## config.mk

```make
export PLATFORM = ihp-sg13g2
export DESIGN_NAME = fc_train_ctrl
export DESIGN_NICKNAME = d
export VERILOG_FILES = /design/src/rtl/fc_train_ctrl.sv
export SDC_FILE = /design/constraint.sdc
export NUM_CORES = 1
export LEC_CHECK = 0
export ABC_CLOCK_PERIOD_IN_PS = 2250
export BUFFER_PORTS_ARGS = -buffer_cell sg13g2_buf_4
export CAP_MARGIN = 20
export CORE_ASPECT_RATIO = 0.5
export CORE_UTILIZATION = 38
export CTS_CLUSTER_DIAMETER = 150
export DETAILED_ROUTE_END_ITERATION = 8
export GPL_ROUTABILITY_DRIVEN = 1
export GPL_TIMING_DRIVEN = 0
export PLACE_DENSITY = 0.64
export SLEW_MARGIN = 20
export SYNTH_ARGS = -nofsm -noshare
export SYNTH_HDL_FRONTEND = slang
export SYNTH_SLANG_ARGS = --single-unit
```

## constraint.sdc

```tcl
create_clock -name clk_in -period 2.25 [get_ports clk_in]
set_input_delay 0.1125 -clock clk_in [delete_from_list [all_inputs] [get_ports clk_in]]
set_output_delay 0.1125 -clock clk_in [all_outputs]
set_load 0.01 [all_outputs]
```

## src/rtl/fc_train_ctrl.sv

```systemverilog
// Per-sample sequencer for the fc ternary-unit array: forward pass, optional
// backward pass driven by the error vector, result record and running stats.
module fc_train_ctrl #(
  parameter int N       = 27,
  parameter int CNT_W   = $clog2(N + 1),
  parameter int TIMEOUT = 1024,
  parameter int STAT_W  = 16
) (
  input  logic              clk_in,
  input  logic              rst_in,
  input  logic              s_valid,
  output logic              s_ready,
  input  logic [N-1:0]      s_fin,
  input  logic [N-1:0]      s_target,
  input  logic              s_train,
  output logic [N-1:0]      fin,
  output logic              fd_prop,
  input  logic [N-1:0]      fout,
  input  logic              fd_prop_done,
  output logic [N-1:0]      bin,
  output logic              bk_prop,
  input  logic              bk_prop_done,
  output logic              r_valid,
  input  logic              r_ready,
  output logic [N-1:0]      r_fout,
  output logic [CNT_W-1:0]  r_errors,
  output logic              r_timeout,
  output logic              busy,
  output logic [STAT_W-1:0] stat_samples,
  output logic [STAT_W-1:0] stat_errors
);

  localparam int TMR_W = (TIMEOUT > 2) ? $clog2(TIMEOUT) : 1;
  localparam logic [TMR_W-1:0] TMR_LAST = TMR_W'(TIMEOUT - 1);

  typedef enum logic [2:0] {
    IDLE      = 3'd0,
    FWD_START = 3'd1,
    FWD_WAIT  = 3'd2,
    BWD_START = 3'd3,
    BWD_WAIT  = 3'd4,
    REPORT    = 3'd5
  } state_t;

  state_t            state_q, state_d;
  logic              s_ready_q, fd_prop_q, bk_prop_q, r_valid_q;
  logic              r_timeout_q, busy_q, train_q;
  logic [N-1:0]      fin_q, bin_q, r_fout_q, target_q;
  logic [CNT_W-1:0]  r_errors_q;
  logic [STAT_W-1:0] stat_samples_q, stat_errors_q;
  logic [TMR_W-1:0]  timer_q, timer_d;

  logic              accept, tmr_exp, r_hs;
  logic              fwd_done, fwd_to, bwd_done, bwd_to;
  logic [N-1:0]      err_vec;

  function automatic logic [CNT_W-1:0] popcount(input logic [N-1:0] v);
    logic [CNT_W-1:0] c;
    c = '0;
    for (int i = 0; i < N; i++) begin
      c = c + CNT_W'(v[i]);
    end
    return c;
  endfunction

  function automatic logic [STAT_W-1:0] sat_add(input logic [STAT_W-1:0] a,
                                                input logic [STAT_W-1:0] b);
    logic [STAT_W:0] sum;
    sum = {1'b0, a} + {1'b0, b};
    return sum[STAT_W] ? {STAT_W{1'b1}} : sum[STAT_W-1:0];
  endfunction

  always_comb begin
    accept   = (state_q == IDLE) && s_valid && s_ready_q;
    tmr_exp  = (timer_q == TMR_LAST);
    fwd_done = (state_q == FWD_WAIT) && fd_prop_done;
    fwd_to   = (state_q == FWD_WAIT) && !fd_prop_done && tmr_exp;
    bwd_done = (state_q == BWD_WAIT) && bk_prop_done;
    bwd_to   = (state_q == BWD_WAIT) && !bk_prop_done && tmr_exp;
    r_hs     = (state_q == REPORT) && r_ready;
    err_vec  = fout ^ target_q;

    state_d = state_q;
    case (state_q)
      IDLE:      if (accept) state_d = FWD_START;
      FWD_START: state_d = FWD_WAIT;
      FWD_WAIT: begin
        if (fwd_done)    state_d = train_q ? BWD_START : REPORT;
        else if (fwd_to) state_d = REPORT;
      end
      BWD_START: state_d = BWD_WAIT;
      BWD_WAIT:  if (bwd_done || bwd_to) state_d = REPORT;
      REPORT:    if (r_hs) state_d = IDLE;
      default:   state_d = IDLE;
    endcase

    // Timer reads 0 during the START cycle, so expiry at TIMEOUT-1 lands
    // exactly TIMEOUT cycles after the launch pulse.
    timer_d = '0;
    if (state_q inside {FWD_START, FWD_WAIT, BWD_START, BWD_WAIT}) begin
      timer_d = timer_q + 1'b1;
    end
    if (fwd_done && train_q) begin
      timer_d = '0;
    end
  end

  always_ff @(posedge clk_in or negedge rst_in) begin
    if (!rst_in) begin
      state_q        <= IDLE;
      timer_q        <= '0;
      busy_q         <= 1'b0;
      s_ready_q      <= 1'b0;
      fd_prop_q      <= 1'b0;
      bk_prop_q      <= 1'b0;
      r_valid_q      <= 1'b0;
      r_timeout_q    <= 1'b0;
      train_q        <= 1'b0;
      fin_q          <= '0;
      bin_q          <= '0;
      r_fout_q       <= '0;
      r_errors_q     <= '0;
      stat_samples_q <= '0;
      stat_errors_q  <= '0;
    end else begin
      state_q   <= state_d;
      timer_q   <= timer_d;
      busy_q    <= (state_d != IDLE);
      // Ready only after a full cycle in IDLE, giving the 4+k spacing.
      s_ready_q <= (state_q == IDLE) && !accept;
      fd_prop_q <= accept;
      bk_prop_q <= fwd_done && train_q;
      r_valid_q <= (state_d == REPORT);

      if (accept) begin
        fin_q       <= s_fin;
        train_q     <= s_train;
        r_timeout_q <= 1'b0;
      end

      if (fwd_done) begin
        r_fout_q   <= fout;
        bin_q      <= err_vec;
        r_errors_q <= popcount(err_vec);
      end

      if (fwd_to) begin
        r_timeout_q <= 1'b1;
        r_fout_q    <= '0;
        r_errors_q  <= '0;
      end

      if (bwd_to) begin
        r_timeout_q <= 1'b1;
      end

      if (r_hs) begin
        bin_q <= '0;
        if (!r_timeout_q) begin
          stat_samples_q <= sat_add(stat_samples_q, STAT_W'(1));
          stat_errors_q  <= sat_add(stat_errors_q, STAT_W'(r_errors_q));
        end
      end
    end
  end

  // Target only feeds the error vector, which is qualified by state.
  always_ff @(posedge clk_in) begin
    if (accept) begin
      target_q <= s_target;
    end
  end

  assign s_ready      = s_ready_q;
  assign fin          = fin_q;
  assign fd_prop      = fd_prop_q;
  assign bin          = bin_q;
  assign bk_prop      = bk_prop_q;
  assign r_valid      = r_valid_q;
  assign r_fout       = r_fout_q;
  assign r_errors     = r_errors_q;
  assign r_timeout    = r_timeout_q;
  assign busy         = busy_q;
  assign stat_samples = stat_samples_q;
  assign stat_errors  = stat_errors_q;

endmodule

```

# Word-level counts from Yosys, hierarchy flattened

Index checks and enable logic that the tools add are counted.

Reductions and logical operators: 22
Multiplexer cells: 20
Add/subtract/negate cells: 29
Bitwise logic cells: 2
Eq/ne operators: 7

Operator list:

| cell                    | count |
|---|---|
| $add A5 B1 Y5           | 22 |
| $mux W27                | 4 |
| $mux W16                | 2 |
| $xor A27 B27 Y27        | 1 |
| $mux W10                | 2 |
| $mux W3                 | 6 |
| $pmux W3 S6             | 1 |
| $add A16 B1 Y17 const B | 1 |
| $add A16 B5 Y17         | 1 |
| $logic_and A1 B1 Y1     | 11 |
| $add A10 B1 Y10 const B | 1 |
| $eq A10 B10 Y1 const B  | 1 |
| $mux W5                 | 2 |
| $eq A3 B3 Y1 const B    | 3 |
| $eq A3 B2 Y1 const B    | 2 |
| $reduce_bool A3 Y1      | 2 |
| $add A4 B1 Y5           | 1 |
| $add A3 B1 Y4           | 1 |
| $reduce_bool A2 Y1      | 2 |
| $reduce_bool A4 Y1      | 1 |
| $add A2 B1 Y3           | 1 |
| $eq A3 B1 Y1 const B    | 1 |
| $logic_not A1 Y1        | 3 |
| $logic_not A3 Y1        | 1 |
| other kinds (5)         | 7 |

Register bits after elaboration: 165
Input port bits: 88
Output and inout port bits: 124

# Logic depth before layout (Yosys ltp)

Gate-level depths: netlist (run 1).

Word-level depth: 29
Depth in mapped cells: 17
Gate-level depth less buffers: 13

# Worst setup path before layout (run 1)

Ideal clock, no wire load.

Kind: reg-to-reg
Start: register stat_errors_q[0] (netlist: stat_errors[0])
End: register stat_errors_q[6] (netlist: stat_errors[6])
Data arrival time: 2157 ps
Path slack: -24 ps
Library setup time: 118 ps
Stages on the path, launching flop included: 18
Cell sequence: dfrbpq_1 > a21o_1 > a21oi_1 > o21ai_1 > a21o_1 > o21ai_1 > o21ai_1 > nand4_1 > nor2_1 > and2_1 > buf_1 > and3_1 > buf_1 > and4_1 > nand3_1 > buf_1 > buf_2 > nand2_1

Cells in the longest elaborated chain, start to end: 2

Ends and longest elaborated chain:

| what                   | line | RTL |
|---|---|---|
| from (decl)            | 50   | `logic [STAT_W-1:0] stat_samples_q, stat_errors_q;` |
| from (signal assigned) | 161  | `stat_errors_q <= sat_add(stat_errors_q, STAT_W'(r_errors_q));` |
| $add A16 B5 Y17        | 69   | `sum = {1'b0, a} + {1'b0, b};` |
| $mux W16               | 70   | `return sum[STAT_W] ? {STAT_W{1'b1}} : sum[STAT_W-1:0];` |

Every way passes these cells.
A chain may end at the register's enable or synchronous reset.

# Worst setup path in the final report (run 1)

Start: register target_q[5]
End: register r_errors_q[3] (netlist: r_errors[3])

Cells in the longest elaborated chain, start to end: 25

Ends and longest elaborated chain:

| what                        | line | RTL |
|---|---|---|
| from (decl)                 | 48   | `logic [N-1:0] fin_q, bin_q, r_fout_q, target_q;` |
| from (signal assigned)      | 170  | `target_q <= s_target;` |
| $xor A27 B27 Y27            | 81   | `err_vec = fout ^ target_q;` |
| $add A5 B1 Y5 (22 in a row) | 61   | `c = c + CNT_W'(v[i]);` |
| $mux W5                     | 141  | `if (fwd_done) begin` |
| $mux W5                     | 147  | `if (fwd_to) begin` |
| to (signal assigned)        | 144  | `r_errors_q <= popcount(err_vec);` |
| to (decl)                   | 49   | `logic [CNT_W-1:0] r_errors_q;` |

Every way passes these cells. The select of a mux whose other input is x is not followed.

==> results of run 1 <==
==> cell usage in the layout (no fill, tap or decap), types with 3 or more instances in the layout <==
cell type / count
o21ai_1: 54
dlygate4sd3_1: 84
a221oi_1: 4
nor2b_1: 3
dfrbpq_2: 5
a21oi_1: 16
xor2_1: 31
buf_4: 216
and3_1: 7
nor2_2: 3
xnor2_1: 74
nand3b_1: 3
nand2_1: 85
buf_2: 11
tiehi: 27
buf_8: 38
a21o_1: 12
nor2_1: 34
and4_1: 4
nor3_1: 10
a21oi_2: 5
inv_1: 50
nand3_1: 24
and2_1: 18
buf_1: 154
buf_16: 17
nand2_2: 4
dfrbpq_1: 160
a22oi_1: 35
mux2_1: 58
nand2b_1: 4
or2_1: 5
nor4_1: 3
nand4_1: 10
==> layer usage <==
metal	vias up	global-route usage	routed length (um)
Metal1	3733	-	-
Metal2	3418	0.248	22200
Metal3	196	0.115	12800
Metal4	0	0.00245	1320
Metal5	-	0	0
==> timing repair <==
action / 4_1_cts / 5_1_grt
endpoints found under the hold margin: 83 / 0
setup buffers: 86 / 23
hold buffers: 84 / 0
gates resized for setup: 21 / 17
pin swaps: 32 / 44
cloned: 0 / 0
setup endpoints to repair: 34 / 39
==> per-stage QoR <==
step                      setup TNS [ns]  hold slack [ns]  cell area, um^2
after floorplan                        0            0.184            14700
after global placement             -5.09            0.263            17800
after detailed placement           -8.96            0.269            18100
after CTS                         -0.398          0.00499            21700
after global routing               -1.66           0.0324            21800
final                             -0.754           0.0298            21800
==> final timing paths <==
kind | end | slack (ns) | cells past startpoint
min reg2reg | bin[21]$_DFFE_PN0P_ | 0.28 | 2
max reg2reg | r_errors[3]$_DFFE_PN0P_ | -0.21 | 17
min in group asynchronous | bin[26]$_DFFE_PN0P_ | 0.36 | 3
min | bin[15]$_DFFE_PN0P_ | 0.03 | 3
max | r_errors[3]$_DFFE_PN0P_ | -0.21 | 17
max in group asynchronous | stat_errors[0]$_DFFE_PN0P_ | 1.24 | 5
==> final cells by class <==
type | count | area, um^2 | area share
buffer | 35 | 318 | 0.0145
multi-input combinational | 516 | 5870 | 0.269
timing repair buffer | 436 | 5570 | 0.255
inverter | 45 | 245 | 0.0112
sequential | 165 | 8090 | 0.371
clock buffer | 49 | 1500 | 0.0689
clock inverter | 5 | 27.2 | 0.00125
tie | 27 | 196 | 0.00898
==> sequential cells by signal, indices dropped and copies added (netlist names) <==
register,count
train_q,1
s_ready,1
stat_errors,16
fd_prop,1
busy,1
state_q,3
r_timeout,1
timer_q,10
bin,27
target_q,27
r_fout,27
stat_samples,16
r_errors,5
bk_prop,1
fin,27
r_valid,1
==> critical path, cell delays in order (launching register included) <==
cell      delay (ns)
dfrbpq_2        0.19
xnor2_1         0.13
xor2_1          0.16
xnor2_1         0.15
xor2_1          0.16
xnor2_1         0.20
xnor2_1         0.15
buf_4           0.14
buf_16          0.08
nor3_1          0.04
nor4_1          0.17
nand3_1         0.13
buf_4           0.11
buf_1           0.07
o21ai_1         0.13
a21oi_2         0.11
or4_1           0.18
nand3_1         0.04
==> cells by family (layout without fill, tap and decap cells) <==
kind of cell              Yosys count  after routing  share of synthesized area
buffers and inverters              85            570                     0.0413
muxes                              60             60                     0.0753
xor gates and xnor gates          105            105                      0.105
AOI/OAI and AO/OA                 126            126                     0.0880
and+or+nand+nor                   225            225                      0.133
DFF                               165            165                      0.557
other                               1             27                   0.000500
==> synthesized netlist by cell type (3+ instances only) <==
cell | count | area share
a221oi_1 | 4 | 0.0040
a21o_1 | 12 | 0.011
nand2_1 | 89 | 0.045
nand2b_1 | 4 | 0.0025
a21oi_1 | 20 | 0.013
xor2_1 | 31 | 0.031
xnor2_1 | 74 | 0.074
nor4_1 | 3 | 0.0023
nand4_1 | 10 | 0.0075
nand3_1 | 24 | 0.015
buf_1 | 33 | 0.017
a22oi_1 | 35 | 0.026
and4_1 | 4 | 0.0040
and3_1 | 9 | 0.0079
nor2b_1 | 4 | 0.0025
or2_1 | 5 | 0.0031
nor2_1 | 37 | 0.019
buf_4 | 4 | 0.0040
mux2_1 | 58 | 0.073
inv_1 | 45 | 0.017
dfrbpq_1 | 165 | 0.56
and2_1 | 19 | 0.012
o21ai_1 | 54 | 0.034
nand3b_1 | 3 | 0.0026
nor3_1 | 10 | 0.0063
==> metrics, run 1 <==
# fillers 1,890; max-fanout violation count 1; CTS H-Tree Depth 5; placed insts 1,054; Detailed Routing Iterations Pass 1 4; final worst-path setup slack -0.209 ns; CP arrival 2.71 ns; total track usage 0.0878; share of post-route cells with drive strength above 1 0.240; post-route ant nets 0; vias in the first global route 7,567; WL/cell 28.4 um; post-synth cell types 34; num ports 212; # setup viols final 4; Worst EP required 2.50 ns; Starting Density 0.386; Setup crit start kind register; Fin Clk Skew 0.00459 ns; WS Path Type register to register; Die Area 53,900 um^2; Post-Layout Cell Count 1,278; CTS clock-pin slew for the worst setup and hold paths 0.03 ns; Port Buffers 211; HP Start fout[15]; worst-path maximum fanout 8; core area 37,600 um^2; failing checks fanout limit, setup timing; Tap Count 0; drt drc 0; CTS buffer count 49; Area Growth Syn to Fin 50.4%; ys flop type dfrbpq_1; Layout Nets 1,363; Setup crit end kind register; global-route wire length before repair 55,300 um; Ys Warns 1; Die X 311 um; ant diodes 0; Seq/Total Area, Yosys 0.557; Rel. slew slack 0.877; Overflow after GRT 0; # rows 36; unrepaired setup endpoints after global routing true; WL final 36,300 um; CTS root buf buf_8; syn_area_per_cell 18.9 um^2; Fin. Hold Viols 0; via count 7,347; fin crit period 2.46 ns; clock latency on the worst-skew pair 0.37 ns; FF-to-FF Start target_q[5]$_DFFE_PP_; pins over their slew limit 0; Max Clock Freq 0.407 GHz; Post-DP HPWL 26,800 um; Setup WS pre-CTS -0.515 ns; #FFs+latches synth 165; clock buffer depth 3; Die Y 173 um; CP Launch Point target_q[5]$_DFFE_PP_; largest net degree at the start of global routing 17; status finished with violations; fin util 0.581; cells after synthesis 767; max-cap violations 0; worst-margin pin slew 0.308 ns; routability cong. 0.474; Clock Sinks 165; CTS tree built; Hold WC Path Type input pin to register; vias per cell 5.75; Cell Area, Synth 14,500 um^2; drt initial violations 340; fin crit share 1.09; initial antenna violation count 0
Power of run 1 is not shown: default switching activity piles up to over one toggle a cycle in this logic, so the estimate is an artifact.
==> inputs of run 2 (changes only) <==
--- a/config.mk
+++ b/config.mk
@@ -13,7 +13,6 @@
 export CTS_CLUSTER_DIAMETER = 150
 export DETAILED_ROUTE_END_ITERATION = 8
 export GPL_ROUTABILITY_DRIVEN = 1
-export GPL_TIMING_DRIVEN = 0
 export PLACE_DENSITY = 0.64
 export SLEW_MARGIN = 20
 export SYNTH_ARGS = -nofsm -noshare
==> metrics, run 2 (same netlist as run 1, synthesis figures left out) <==
crit-path cells xnor2_1 > xor2_1 > xnor2_1 > xor2_1 > xnor2_1 > buf_2 > buf_1 > o21ai_1 > buf_1 > a21o_1 > a21oi_1 > xnor2_1 > xnor2_1 > a21oi_2 > or4_1 > nand3_1 (was xnor2_1 > xor2_1 > xnor2_1 > xor2_1 > xnor2_1 > xnor2_1 > buf_4 > buf_16 > nor3_1 > nor4_1 > nand3_1 > buf_4 > buf_1 > o21ai_1 > a21oi_2 > or4_1 > nand3_1); Post-Layout Cell Count 1,232 (was 1,278); status finished with violations (unchanged); setup slack, reg-to-reg -0.03 ns (was -0.21 ns); WL/cell 27.4 um (was 28.4 um); Clock Sinks 165 (unchanged); Hold WC Path Type input pin to register (unchanged); TNS Setup -0.0670 ns (was -0.754 ns); # rows 36 (unchanged); core area 37,600 um^2 (unchanged); worst-margin pin slew 0.471 ns (was 0.308 ns); max-fanout violation count 1 (unchanged); ant diodes 0 (unchanged); via count 6,855 (was 7,347); Fin. Hold Viols 0 (unchanged); CTS root buf buf_8 (unchanged); Post-DP HPWL 25,800 um (was 26,800 um); Area Growth Syn to Fin 47.3% (was 50.4%); clock latency on the worst-skew pair 0.38 ns (was 0.37 ns); CTS clock-pin slew for the worst setup and hold paths 0.03 ns (about the same); Routed Metal2 length 21,000 um (was 22,200 um); Critical-path top delay cell or4_1 (was xnor2_1); vias in the first global route 7,105 (was 7,567); Port Buffers 211 (unchanged); CP arrival 2.53 ns (was 2.71 ns); Die X 311 um (unchanged); Overflow after GRT 0 (unchanged); CP most frequent cell xnor2_1 (unchanged); Max Clock Freq 0.438 GHz (was 0.407 GHz); drt initial violations 364 (was 340); global-route wire length before repair 51,600 um (was 55,300 um); CTS H-Tree Depth 5 (unchanged); initial antenna violation count 0 (unchanged); fin crit period 2.28 ns (was 2.46 ns); vias per cell 5.56 (was 5.75); max-cap violations 0 (unchanged); CTS buffer count 49 (unchanged); placed insts 1,073 (was 1,054); # setup viols final 3 (was 4); Metal3 WL 12,200 um (was 12,800 um); Setup crit start kind register (unchanged); clock buffer depth 3 (unchanged); Die Y 173 um (unchanged); routability cong. 0.473 (was 0.474); Starting Density 0.386 (unchanged); Fin Clk Skew 0.0101 ns (was 0.00459 ns); Detailed Routing Iterations Pass 1 6 (was 4); total track usage 0.0812 (was 0.0878); commonest non-fill, non-tap cells in the layout buf_4 (213), dfrbpq_1 (162), buf_1 (109) (was buf_4 (216), dfrbpq_1 (160), buf_1 (154)); share of post-route cells with drive strength above 1 0.242 (was 0.240); largest net degree at the start of global routing 17 (unchanged); Tap Count 0 (unchanged); fin crit share 1.01 (was 1.09); num ports 212 (unchanged); unrepaired setup endpoints after global routing true (unchanged); Layout Nets 1,317 (was 1,363); WS Path Type register to register (unchanged); most common cell after layout, fill and taps aside buf_4 (unchanged); drt drc 0 (unchanged); final worst-path setup slack -0.0328 ns (was -0.209 ns); pins over their slew limit 0 (unchanged); CTS tree built (unchanged); WL final 33,800 um (was 36,300 um); Worst EP required 2.50 ns (about the same); routed wire length on Metal4 612 um (was 1320 um); Rel. slew slack 0.812 (was 0.877); Setup crit end kind register (unchanged); # fillers 1,933 (was 1,890); post-route ant nets 0 (unchanged); Worst path max stage delay 0.22 ns (was 0.20 ns); failing checks fanout limit, setup timing (unchanged); worst-path maximum fanout 3 (was 8); Die Area 53,900 um^2 (unchanged)
==> run 2: changes by cell type in the layout (fill, tap and decap cells not counted), sizes merged <==
| cell | change |
|---|---|
| buf | -46 |
==> run 2: path summary, 6_finish.rpt <==
| check | startpoint | to | depth (start not counted) |
|---|---|---|---|
| setup / recovery | target_q[7]$_DFFE_PP_ | r_errors[3]$_DFFE_PN0P_ | 16 |
| setup reg to reg | target_q[7]$_DFFE_PP_ | r_errors[3]$_DFFE_PN0P_ | 16 |
| hold / removal | fout[25] | bin[25]$_DFFE_PN0P_ | 3 |
| min in group asynchronous | rst_in | stat_samples[13]$_DFFE_PN0P_ | 2 |
| hold reg to reg | bin[0]$_DFFE_PN0P_ | bin[0]$_DFFE_PN0P_ | 2 |
| max in group asynchronous | rst_in | r_fout[11]$_DFFE_PN0P_ | 5 |
==> run 2: per-stage QoR <==
stage / area [um^2] / worst slack (ns) / util / hold slack [ns]
floorplan: 14700 / 0.00495 / - / 0.184
global route: 21400 / -0.262 / 0.569 / 0.0217
finish: 21400 / -0.0328 / 0.569 / 0.0286
CTS: 21200 / -0.130 / 0.564 / 0.0152
detailed placement: 18300 / -0.183 / 0.486 / 0.269
global placement: 18300 / -0.115 / 0.486 / 0.264
==> run 2: cell type report <==
class                      instances  area, um^2  area share
sequential                       165        8090       0.378
multi-input combinational        516        5860       0.274
timing repair buffer             425        5460       0.255
clock buffer                      49        1500      0.0704
inverter                          45         245      0.0115
tie                               27         196     0.00917
clock inverter                     5        27.2     0.00127
==> run 2: worst max-delay path, delay by kind of cell (launching register included) <==
family                 cells  cell delay, ns
XOR/XNOR                   7            1.02
AND/OR/NAND/NOR            2            0.26
buffers and inverters      3            0.27
flip-flops                 1            0.18
AO/OA/AOI/OAI              4            0.42
==> run 2: repair_timing <==
action / 4_1_cts / 5_1_grt
hold buffers: 84 / 0
hold endpoints to repair: 86 / 0
setup endpoints to repair: 4 / 20
resized for setup: 3 / 13
pin swaps: 11 / 24
setup buffers: 5 / 16
==> run 2: routing by layer <==
layer / global-route usage / up-vias / part of all wire
Metal2: 0.228 / 3132 / 0.62
Metal1: - / 3621 / -
Metal4: 0.000237 / 0 / 0.018
Metal3: 0.110 / 102 / 0.36
Metal5: 0 / - / 0
Power of run 2 is left out for the same reason.
==> inputs of run 3 (changes only) <==
==> constraint.sdc (replaced) <==
create_clock -name clk_in -period 2.25 [get_ports clk_in]
set_input_delay 0.5625 -clock clk_in [delete_from_list [all_inputs] [get_ports clk_in]]
set_output_delay 0.5625 -clock clk_in [all_outputs]
set_load 0.01 [all_outputs]
==> metrics, run 3 (same netlist as run 1, synthesis figures left out) <==
status finished with violations (unchanged); failing checks fanout limit, setup timing (unchanged); Final Instance Area 20,800 um^2 (was 21,400 um^2); CP arrival 2.69 ns (was 2.53 ns); Setup crit end r_errors[3]$_DFFE_PN0P_ (unchanged); area of the multi-input gates 5890 um^2 (was 5860 um^2); setup slack, reg-to-reg -0.15 ns (was -0.03 ns); Die X 311 um (unchanged); register area 8090 um^2 (about the same); drt initial violations 368 (was 364); Layout Nets 1,323 (was 1,317); Setup WS pre-CTS -0.650 ns (was -0.183 ns); WL/cell 26.9 um (was 27.4 um); CTS tree built (unchanged); post-route ant nets 0 (unchanged); most common cell after layout, fill and taps aside buf_4 (unchanged); Overflow after GRT 0 (unchanged); vias per cell 5.49 (was 5.56); via count 6,796 (was 6,855); Post-Layout Cell Count 1,238 (was 1,232); Port Buffers 211 (unchanged); CP Launch Point fout[15] (was target_q[7]$_DFFE_PP_); initial antenna violation count 0 (unchanged); worst-path maximum fanout 7 (was 3); Starting Density 0.386 (unchanged); fin crit period 2.45 ns (was 2.28 ns); # fillers 2,037 (was 1,933); commonest non-fill, non-tap cells in the layout buf_4 (214), buf_1 (190), dfrbpq_1 (161) (was buf_4 (213), dfrbpq_1 (162), buf_1 (109)); Detailed Routing Iterations Pass 1 4 (was 6); ant diodes 0 (unchanged); global-route wire length before repair 50,900 um (was 51,600 um); # hold bufs at CTS 0 (was 84); placed insts 1,139 (was 1,073); Fin. Hold Viols 0 (unchanged); Reg2Reg Depth 17 (was 16); Tap Count 0 (unchanged); Worst EP required 2.50 ns (about the same); total track usage 0.0801 (was 0.0812); CTS clock-pin slew for the worst setup and hold paths 0.03 ns (about the same); # setup viols final 4 (was 3); WL final 33,200 um (was 33,800 um); Die Y 173 um (unchanged); Setup crit end kind register (unchanged); clock buffer depth 3 (unchanged); Post-DP HPWL 26,500 um (was 25,800 um); WS Path Type input pin to register (was register to register); FF-to-FF Start target_q[15]$_DFFE_PP_ (was target_q[7]$_DFFE_PP_); worst-margin pin slew 0.260 ns (was 0.471 ns); fin crit share 1.09 (was 1.01); worst hold slack 0.288 ns (was 0.0286 ns); max-cap violations 0 (unchanged); # rows 36 (unchanged); pins over their slew limit 0 (unchanged); Die Area 53,900 um^2 (unchanged); clock latency on the worst-skew pair 0.37 ns (was 0.38 ns); Hold WC Path Type register to register (was input pin to register); Max Clock Freq 0.409 GHz (was 0.438 GHz); Setup crit start kind input pin (was register); final worst-path setup slack -0.196 ns (was -0.0328 ns); vias in the first global route 7,004 (was 7,105); core area 37,600 um^2 (unchanged); routability cong. 0.471 (was 0.473); unrepaired setup endpoints after global routing true (unchanged); Area Growth Syn to Fin 43.6% (was 47.3%); Rel. slew slack 0.896 (was 0.812); num ports 212 (unchanged); worst r2r dst r_errors[3]$_DFFE_PN0P_ (unchanged); share of post-route cells with drive strength above 1 0.252 (was 0.242); CTS buffer count 49 (unchanged); drt drc 0 (unchanged); Fin Clk Skew 0.00935 ns (was 0.0101 ns); CTS root buf buf_8 (unchanged); largest net degree at the start of global routing 17 (unchanged); placed instance area 18,800 um^2 (was 18,300 um^2); Clock Sinks 165 (unchanged); CTS H-Tree Depth 5 (unchanged); max-fanout violation count 1 (unchanged)
[run 3: changes by cell type in the layout (fill, tap and decap cells not counted), sizes merged]
| cell | before | now |
|---|---|---|
| buf | 390 | 480 |
| dlygate4sd3 | 84 | 0 |
[run 3: how the worst min path moves through the flow]
| stage | start | to | cells after the start |
|---|---|---|---|
| after floorplan | timer_q[0]$_DFF_PN0_ | timer_q[0]$_DFF_PN0_ | 1 |
| after global placement | bin[9]$_DFFE_PN0P_ | bin[9]$_DFFE_PN0P_ | 2 |
| after detailed placement | bin[20]$_DFFE_PN0P_ | bin[20]$_DFFE_PN0P_ | 2 |
| after CTS | bin[6]$_DFFE_PN0P_ | bin[6]$_DFFE_PN0P_ | 2 |
| after global routing | bin[23]$_DFFE_PN0P_ | bin[23]$_DFFE_PN0P_ | 2 |
| final | bin[6]$_DFFE_PN0P_ | bin[6]$_DFFE_PN0P_ | 2 |
[run 3: layer usage]
layer / track usage / share of wire / routed length [um] / up-vias
Metal5: 0 / 0.00027 / 9 / -
Metal4: 0 / 0.018 / 613 / 2
Metal3: 0.108 / 0.36 / 12000 / 100
Metal2: 0.225 / 0.62 / 20700 / 3049
Metal1: - / - / - / 3645
[run 3: repair_timing]
item                                    CTS  global route
gates cloned                              0             0
setup buffers                            30            18
endpoints found under the setup margin    4            19
gates resized for setup                  14            14
pin swaps                                34            36
[run 3: critical path, stage by stage]
cell	delay (ns)
buf_16	0.06
xnor2_1	0.11
xor2_1	0.15
xnor2_1	0.16
xnor2_1	0.16
xnor2_1	0.19
buf_1	0.12
xor2_1	0.10
buf_4	0.12
buf_1	0.08
a21o_1	0.13
a21oi_2	0.04
buf_1	0.09
a221oi_1	0.13
buf_2	0.12
nand3_1	0.09
or4_1	0.22
nand3_1	0.04
[run 3: final cells by class]
class / count / area share
clock buffers: 49 / 0.0722
clock inverters: 5 / 0.00131
inverters: 45 / 0.0118
multi-input cells: 516 / 0.283
flip-flops and latches: 165 / 0.388
tie cells: 27 / 0.00941
repair buffers: 431 / 0.234
[run 3: metrics by stage]
stage                     setup TNS, ns   util
final                            -0.634  0.555
after global routing              -1.25  0.555
after CTS                        -0.304  0.549
after detailed placement          -2.66  0.500
after global placement            -2.29  0.500
after floorplan                   -1.14      -
Power of run 3 is left out for the same reason.
